[src/rtl/cmp_pkg.sv]
// Shared definitions for the registered magnitude comparator.
//   SLICE_W   : bit width handled by one cascadable compare stage
//   cmp_res_t : {gt, eq, lt} result bundle passed along the slice chain
//   n_slices  : number of slices needed to cover an operand of a given width
package cmp_pkg;

    localparam int SLICE_W = 4;

    typedef struct packed {
        logic gt;
        logic eq;
        logic lt;
    } cmp_res_t;

    function automatic int n_slices(input int width);
        return (width + SLICE_W - 1) / SLICE_W;
    endfunction

endpackage

[src/rtl/comparator_slice.sv]
// One 4-bit cascadable magnitude compare stage (unsigned).
//   a, b            : 4-bit operand nibbles for this stage
//   gt_in/eq_in/lt_in : result from the less-significant part of the operands
//   gt_out/eq_out/lt_out : result covering this nibble and everything below it
// A difference in this nibble decides the result outright; equal nibbles defer
// to the cascade inputs.
module comparator_slice
    import cmp_pkg::*;
(
    input  logic [SLICE_W-1:0] a,
    input  logic [SLICE_W-1:0] b,
    input  logic               gt_in,
    input  logic               eq_in,
    input  logic               lt_in,
    output logic               gt_out,
    output logic               eq_out,
    output logic               lt_out
);

    always_comb begin
        gt_out = gt_in;
        eq_out = eq_in;
        lt_out = lt_in;
        if (a > b) begin
            gt_out = 1'b1;
            eq_out = 1'b0;
            lt_out = 1'b0;
        end else if (a < b) begin
            gt_out = 1'b0;
            eq_out = 1'b0;
            lt_out = 1'b1;
        end
    end

endmodule

[src/rtl/comparator.sv]
// Registered N-bit magnitude comparator with a valid strobe.
//   clk, rst        : rising-edge clock, synchronous active-high reset
//   in_valid, A, B  : operands, captured only on cycles with in_valid high
//   A_gt_B/A_eq_B/A_lt_B : registered one-hot compare result (all 0 after reset)
//   out_valid       : high for exactly the cycle after each accepted compare
//
// Valid semantics: there is no ready. Every edge with in_valid=1 (and rst=0)
// accepts A/B and presents the result with out_valid=1 on the next cycle. An
// edge with in_valid=0 drops out_valid and leaves the flags at their last
// value, so A/B are don't-care (even X) while in_valid is low. rst wins over
// in_valid and clears anything in flight.
module comparator
    import cmp_pkg::*;
#(
    parameter int WIDTH  = 4,
    parameter int SIGNED = 0
) (
    input  logic             clk,
    input  logic             rst,
    input  logic             in_valid,
    input  logic [WIDTH-1:0] A,
    input  logic [WIDTH-1:0] B,
    output logic             A_gt_B,
    output logic             A_eq_B,
    output logic             A_lt_B,
    output logic             out_valid
);

    localparam int NSL   = n_slices(WIDTH);
    localparam int PAD_W = NSL * SLICE_W;

    logic [PAD_W-1:0] w_a_ext;
    logic [PAD_W-1:0] w_b_ext;
    cmp_res_t         w_chain [0:NSL];

    cmp_res_t         r_flags;
    logic             r_valid;

    // Zero-extend to a whole number of slices. For a signed compare, flipping
    // the sign bit maps -2^(W-1)..2^(W-1)-1 monotonically onto 0..2^W-1, so
    // the unsigned slice chain then yields the signed ordering.
    always_comb begin
        w_a_ext = '0;
        w_b_ext = '0;
        w_a_ext[WIDTH-1:0] = A;
        w_b_ext[WIDTH-1:0] = B;
        if (SIGNED != 0) begin
            w_a_ext[WIDTH-1] = ~A[WIDTH-1];
            w_b_ext[WIDTH-1] = ~B[WIDTH-1];
        end
    end

    // Below the least-significant slice the operands count as equal.
    assign w_chain[0] = '{gt: 1'b0, eq: 1'b1, lt: 1'b0};

    for (genvar gi = 0; gi < NSL; gi++) begin : g_slice
        comparator_slice u_slice (
            .a      (w_a_ext[gi*SLICE_W +: SLICE_W]),
            .b      (w_b_ext[gi*SLICE_W +: SLICE_W]),
            .gt_in  (w_chain[gi].gt),
            .eq_in  (w_chain[gi].eq),
            .lt_in  (w_chain[gi].lt),
            .gt_out (w_chain[gi+1].gt),
            .eq_out (w_chain[gi+1].eq),
            .lt_out (w_chain[gi+1].lt)
        );
    end

    always_ff @(posedge clk) begin
        if (rst) begin
            r_flags <= '0;
            r_valid <= 1'b0;
        end else begin
            r_valid <= in_valid;
            if (in_valid) begin
                r_flags <= w_chain[NSL];
            end
        end
    end

    assign A_gt_B    = r_flags.gt;
    assign A_eq_B    = r_flags.eq;
    assign A_lt_B    = r_flags.lt;
    assign out_valid = r_valid;

endmodule

[config.mk]
export PLATFORM = ihp-sg13g2
export DESIGN_NAME = comparator
export DESIGN_NICKNAME = d
export VERILOG_FILES = /design/src/rtl/cmp_pkg.sv /design/src/rtl/comparator_slice.sv /design/src/rtl/comparator.sv
export SDC_FILE = /design/constraint.sdc
export NUM_CORES = 1
export LEC_CHECK = 0
export BUFFER_PORTS_ARGS = -buffer_cell sg13g2_buf_2
export CAP_MARGIN = 25
export CORE_AREA = 18 18 81 84
export DETAILED_ROUTE_END_ITERATION = 16
export DIE_AREA = 0 0 99 102
export REMOVE_ABC_BUFFERS = 1
export SYNTH_ARGS = -nofsm -noshare
export SYNTH_HDL_FRONTEND = slang
export SYNTH_SLANG_ARGS = --single-unit
[constraint.sdc]
create_clock -name clk -period 0.8 [get_ports clk]
set_input_delay 0.08 -clock clk [delete_from_list [all_inputs] [get_ports clk]]
set_output_delay 0.08 -clock clk [all_outputs]
set_load 0.05 [all_outputs]
==> summary.txt, run 1 <==
Status
  • Status: finished, final reports clean

Logic synthesis
  • Mean Syn Cell Area: 15.1 um2
  • Yosys warns: 1
  • Register area share after synthesis: 40.4%
  • Mapped Area: between 400 and 500 um2
  • Register bit total from synthesis: 4
  • Library cells used by synthesis: 17
  • Gate Count Post-Synth: 32

Placement
  • Hpwl dp: around 940 um
  • Port Buffer Count: 14
  • DP Area: between 600 and 700 um2
  • Routability congestion estimate: about 0.49

Worst setup path
  • CP arrival: slightly below 700 ps
  • Required time worst endpoint: roughly 810 ps
  • Critical path endpoint category: register
  • CP max FO: 2
  • Crit-path slowest cell: a221oi_1
  • CP Launch Type: primary input
  • CP Cell Sequence: buf_2 > nor2b_2 > nand2_1 > a221oi_1 > o21ai_1 > a21oi_1
  • Largest stage delay, worst path: around 180 ps
  • CP Class: primary input to register

Floorplan
  • CORE AREA: ~4000 um2
  • Die Wd: just under 100 um
  • Row cnt: 17
  • Starting Density: between 10% and 20%
  • Tapcell count: 0
  • Die area: a little over 10000 um2
  • Io pins: 15
  • Chip Height: slightly above 100 um

CTS
  • Clk Latency, worst-skew pair: 130 ps
  • Hold Buf Count CTS: 0
  • CTS HTree Levels: 1
  • Clock Path Buffers: 2
  • CTS sink cnt: 4
  • CTS clk-pin slew, worst paths: about 30 ps
  • Post CTS Setup Buffer Count: 0
  • Buffer type at the clock tree root: buf_2
  • CTS Buf Count: 3
  • CTS tree: done
  • CTS resizes: 0

Global route
  • Congestion Overflow GR: 0
  • Global routing's busiest layer: Metal3
  • Largest net degree at the start of global routing: 8
  • Initial antenna violation count: 0
  • Grt Metal3 use: 3.68%
  • Gr usage total: under 10%
  • First-pass GRT wire length: ~1.8 mm
  • GRT Metal2 Usage: 3.15%
  • Number of global-route vias before repair: roughly 330
  • GR Util Metal4: 0%

Timing
  • Final hold vios: 0
  • Max Fclk: roughly 1500 MHz
  • Final min period: roughly 670 ps
  • Tcrit/Tclk final: between 80% and 90%
  • Max Slew Vio Count: 0
  • Setup TNS: 0 ps
  • RSZ-0062 raised after global routing: no
  • Max-fanout violation count: 0
  • Final Setup Violations: 0
  • Fin Clk Skew: 0 ps
  • Slew HR: 93.9%
  • Worst hold slack: ~75 ps
  • Worst Tran Pin Value: 154 ps

Pwr
  • VDD IR max: ~0.0012 V
  • Cell Int Power: a little over 400 uW
  • Power Density: ~740 nW/um2
  • Total power: roughly 520 uW
  • Logic gate share of total power: between 20% and 30%
  • Psw: about 110 uW
  • Sw Share: between 20% and 30%
  • Clk pwr share: 23.8%
  • Reg power frac: between 50% and 60%
  • Leakage: 208 nW

Run
  • Max_cap viols: 0

Cells and area
  • Share of post-route cells with drive strength above 1: 35.1%
  • Design area: around 700 um2
  • Ant. Diodes: 0
  • Core Util, Final: roughly 17%
  • Fin nets: 70
  • Filler instances: slightly above 300
  • Layout area overhead: 43.8%

Drt
  • ANT nets after route: 0
  • Drt pass-1 iters: 2
  • DR vias/cell: roughly 5
  • Drt drc: 0
  • Initial DRC count: 34
  • DRT Wirelength: between 1 and 1.5 mm
  • Routed via count: roughly 280
  • DR WL/cell: approximately 20 um

Min path
  • Worst hold path class: primary input to register
-- metal layers --
metal,share of wire (%),vias up,wire [um]
Metal4,0,0,0
Metal3,61,0,695
Metal1,-,156,-
Metal5,0,-,0
Metal2,39,128,442
-- synthesized netlist by cell type --
master    number  area (um2)
dfrbpq_1       4         196
nand2b_1       4        36.3
xnor2_1        4        58.1
nand2_1        3        21.8
o21ai_1        3        27.2
a21oi_1        2        18.1
inv_1          2        10.9
a21o_1         1        12.7
a21oi_2        1        14.5
a221oi_1       1        14.5
nand2b_2       1        14.5
nand4_1        1        10.9
nor2_1         1        7.26
nor2b_1        1        9.07
nor2b_2        1        12.7
or3_1          1        12.7
tiehi          1        7.26
-- state kept, by name, indices dropped and copies added, names as in the netlist --
name and cells:
A_eq_B 1, A_gt_B 1, A_lt_B 1, out_valid 1
-- per-stage QoR --
stage               std cells  worst slack, ps
finish                     57              127
global route               57             58.4
CTS                        57              121
global placement           54             3.11
detailed placement         54            -20.0
floorplan                  35              111
-- cell type report --
cell class,count,area [um2],share of cell area [%]
tie,4,29.0,4.17
clock buffer,3,27.2,3.91
inverter,2,10.9,1.56
sequential,4,196,28.1
multi-input combinational,25,270,38.8
timing repair buffer,19,163,23.4
-- logic make-up (layout without fill, tap and decap cells) --
group | count (synthesis) | count (layout) | synth area share, %
simple gates | 13 | 13 | 25.8
compound gates | 8 | 8 | 18.0
xor+xnor | 4 | 4 | 12.0
flops | 4 | 4 | 40.4
buf+inv | 2 | 24 | 2.25
other cells | 1 | 4 | 1.50
-- worst paths after layout --
kind | start | end | slack, ps | depth (start not counted)
worst max-delay path | B[0] | A_lt_B | 130 | 6
worst min-delay path | rst | A_gt_B | 70 | 2
worst max register to register | A_gt_B | A_gt_B | 360 | 2
worst min register to register | A_lt_B | A_lt_B | 300 | 2
-- power groups by stage --
stage,clock network (mW),logic [mW],registers (mW)
4_1_cts,0.126,0.105,0.288
5_1_grt,0.141,0.115,0.289
3_3_place_gp,0,0.102,0.290
6_report,0.123,0.105,0.288
3_5_place_dp,0,0.104,0.291
2_1_floorplan,0,0.0384,0.310
-- critical path: cells and delay by family --
kind / cells / cell delay [ps]
buffers and inverters: 1 / 60
AO/OA/AOI/OAI: 3 / 390
AND/OR/NAND/NOR: 2 / 160
-- layout by cell type, fill, tap and decap left out --
| cell | Yosys | final |
|---|---|---|
| or3_1 | 1 | 1 |
| a21o_1 | 1 | 1 |
| tiehi | 1 | 4 |
| buf_1 | 0 | 5 |
| a21oi_2 | 1 | 1 |
| nor2_1 | 1 | 1 |
| dfrbpq_1 | 4 | 4 |
| nand2b_2 | 1 | 1 |
| a221oi_1 | 1 | 1 |
| nor2b_2 | 1 | 1 |
| xnor2_1 | 4 | 4 |
| nor2b_1 | 1 | 1 |
| buf_2 | 0 | 17 |
| nand2b_1 | 4 | 4 |
| nand2_1 | 3 | 3 |
| nand4_1 | 1 | 1 |
| o21ai_1 | 3 | 3 |
| a21oi_1 | 2 | 2 |
| inv_1 | 2 | 2 |
No activity file was read; power rests on OpenSTA's default activity.
==> inputs of run 2 (changes only) <==
Settings changed: ABC_AREA set to 1.
==> summary.txt, run 2 <==
Logic synthesis
  • Mapped Area: about 560 um2
  • Gate Count Post-Synth: 45
  • Synth top area share: a little over a third
  • Mean Syn Cell Area: ~12 um2
  • Mux contribution to synthesized area: 0%
  • Combinational family with the most area after synthesis: simple AND/OR/NAND/NOR gates
  • Post-synth top cells: nor2_1 (8), nand2_1 (7), inv_1 (5)
  • Top post-synthesis cells by area: dfrbpq_1 (35%), nor2_1 (10%), nand2_1 (9.1%)
  • Most common cell in the netlist: nor2_1
  • Ys flop type: dfrbpq_1
  • Yosys warns: 1
  • Register bit total from synthesis: 4
  • Register area share after synthesis: a little over a third
  • Compound-Gate Fraction of Synth Area: roughly 9.1%
  • Post-synthesis simple-gate area fraction: 36.7%
  • Library cells used by synthesis: 16
  • Xor/xnor share of the synthesized area: 10.4%
  • Area leader, netlist: dfrbpq_1

Pwr
  • Reg power frac: approximately 55%
  • Leakage: around 210 nW
  • Cell Int Power: between 400 and 500 uW
  • Clk pwr share: a little under a quarter
  • Power Density: just over 700 nW/um2
  • Psw: 123 uW
  • Sw Share: a little under a quarter
  • Logic gate share of total power: between 20% and 30%
  • VDD IR max: 0.000756 V

Drt
  • Drt drc: 0
  • DRT Wirelength: ~1.1 mm
  • DR vias/cell: between 4 and 5
  • ANT nets after route: 0
  • Initial DRC count: 3
  • DR WL/cell: 17.0 um
  • Drt pass-1 iters: 2
  • Metal3 wire length: between 500 and 600 um
  • Metal2 wire length: 538 um
  • Metal4 WL: 0 um
  • Top Layer Used: Metal3
  • Routed via count: around 290

Status
  • Status: finished, final reports clean

CTS
  • Hold Buf Count CTS: 0
  • Clk Latency, worst-skew pair: 130 ps
  • Post CTS Setup Buffer Count: 0
  • CTS HTree Levels: 1
  • CTS resizes: 0
  • Buffer type at the clock tree root: buf_2
  • CTS clk-pin slew, worst paths: around 30 ps
  • CTS sink cnt: 4
  • CTS tree: done
  • CTS Buf Count: 3
  • Clock Path Buffers: 2

Min path
  • Hold path startpoint: rst
  • Worst Hold Endpoint: A_gt_B
  • Worst hold path class: primary input to register
  • Hold Path Depth: 2

Worst setup path
  • CP max FO: 2
  • FF-to-FF path depth: 2
  • CP Cell Sequence: buf_2
  • Crit path max-delay family: flip-flops
  • Worst R2R Start: A_lt_B
  • Largest stage delay, worst path: 180 ps
  • Required time worst endpoint: just over 700 ps
  • R2R Setup Slk: around 370 ps
  • R2R Path End: A_lt_B
  • Crit-path slowest cell: dfrbpq_1
  • CP Class: register to primary output
  • Critical path endpoint category: primary output
  • Critical Path Stages: 1
  • Crit path buf inv count: 1
  • CP arrival: ~470 ps
  • CP Launch Type: register

Timing
  • Final WS setup: approximately 250 ps
  • Slew HR: a little over nine tenths
  • Worst Tran Pin Value: between 100 and 150 ps
  • Max-fanout violation count: 0
  • Setup TNS: 0 ps
  • Fin Clk Skew: 0 ps
  • RSZ-0062 raised after global routing: no
  • Tcrit/Tclk final: about two thirds
  • Final min period: around 550 ps
  • Final hold vios: 0
  • Max Slew Vio Count: 0
  • Final Setup Violations: 0
  • Max Fclk: 1830 MHz

Cells and area
  • Most frequent cells in the layout: buf_2 (17), nor2_1 (8), nand2_1 (7), inv_1 (5)
  • Ant. Diodes: 0
  • Most common cell after layout, fill and taps aside: buf_2
  • Fin nets: 78
  • Layout area overhead: 31.5%
  • Share of post-route cells with drive strength above 1: approximately two fifths
  • Core Util, Final: approximately 18%

Floorplan
  • Chip Height: 102 um
  • Die Wd: 99 um
  • Row cnt: 17
  • Starting Density: 13.9%
  • Tapcell count: 0
  • Io pins: 15
  • Die area: between 10000 and 15000 um2
  • CORE AREA: ~4000 um2

Global route
  • First-pass GRT wire length: between 1.5 and 2 mm
  • Congestion Overflow GR: 0
  • Gr usage total: 1.76%
  • Initial antenna violation count: 0
  • Largest net degree at the start of global routing: 6
  • Number of global-route vias before repair: ~320

Placement
  • Routability congestion estimate: roughly 0.51
  • Port Buffer Count: 14
  • Pre-CTS WS: roughly 110 ps
  • Hpwl dp: between 1 and 1.5 mm

Run
  • Max_cap viols: 0
## run 2: cell types whose count changed after synthesis, moves of 2 or more
cell	delta
inv_2	+2
xor2_1	+2
nand2_2	+3
nand2b_1	-3
inv_1	+3
nor2_2	+3
nand2_1	+4
nor2_1	+7
xnor2_1	-2
## run 2: per-layer routing
metal,global-route usage [%],vias up
Metal5,0,-
Metal2,4.42,115
Metal4,0,0
Metal1,-,172
Metal3,2.79,0
## run 2: area by class of cell
| class | count | area (um2) |
|---|---|---|
| Fill cell | 305 | 3270 |
| Multi-Input combinational cell | 33 | 314 |
| Sequential cell | 4 | 196 |
| Timing Repair Buffer | 14 | 127 |
| Inverter | 7 | 41.7 |
| Tie cell | 4 | 29.0 |
| Clock buffer | 3 | 27.2 |
## run 2: how the worst max path moves through the flow
stage | from | to | slack, ps
after CTS | A_lt_B | A_lt_B | 250
after global routing | A[1] | A_gt_B | 190
final | A_lt_B | A_lt_B | 250
after floorplan | A_gt_B | A_gt_B | 200
after detailed placement | B[1] | A_gt_B | 110
after global placement | B[1] | A_gt_B | 140
## run 2: kinds of logic after synthesis
logic type,Yosys count
AOI/OAI and AO/OA,5
xor gates and xnor gates,4
buffers and inverters,7
DFF,4
other,1
and+or+nand+nor,24
## run 2: through the flow
step,hold slack [ps],cell area [um2],instances,total power [mW]
after CTS,68.0,735,65,0.532
after floorplan,130,581,48,0.364
after detailed placement,212,708,62,0.410
after global placement,212,708,62,0.405
final,68.8,735,65,0.528
after global routing,65.3,735,65,0.560
## run 2: power by group through the flow
stage          logic, mW  clock network [mW]  registers (mW)
2_1_floorplan     0.0521                   0           0.312
3_3_place_gp       0.114                   0           0.291
3_5_place_dp       0.119                   0           0.291
4_1_cts            0.119               0.124           0.289
5_1_grt            0.131               0.139           0.290
6_report           0.117               0.122           0.289
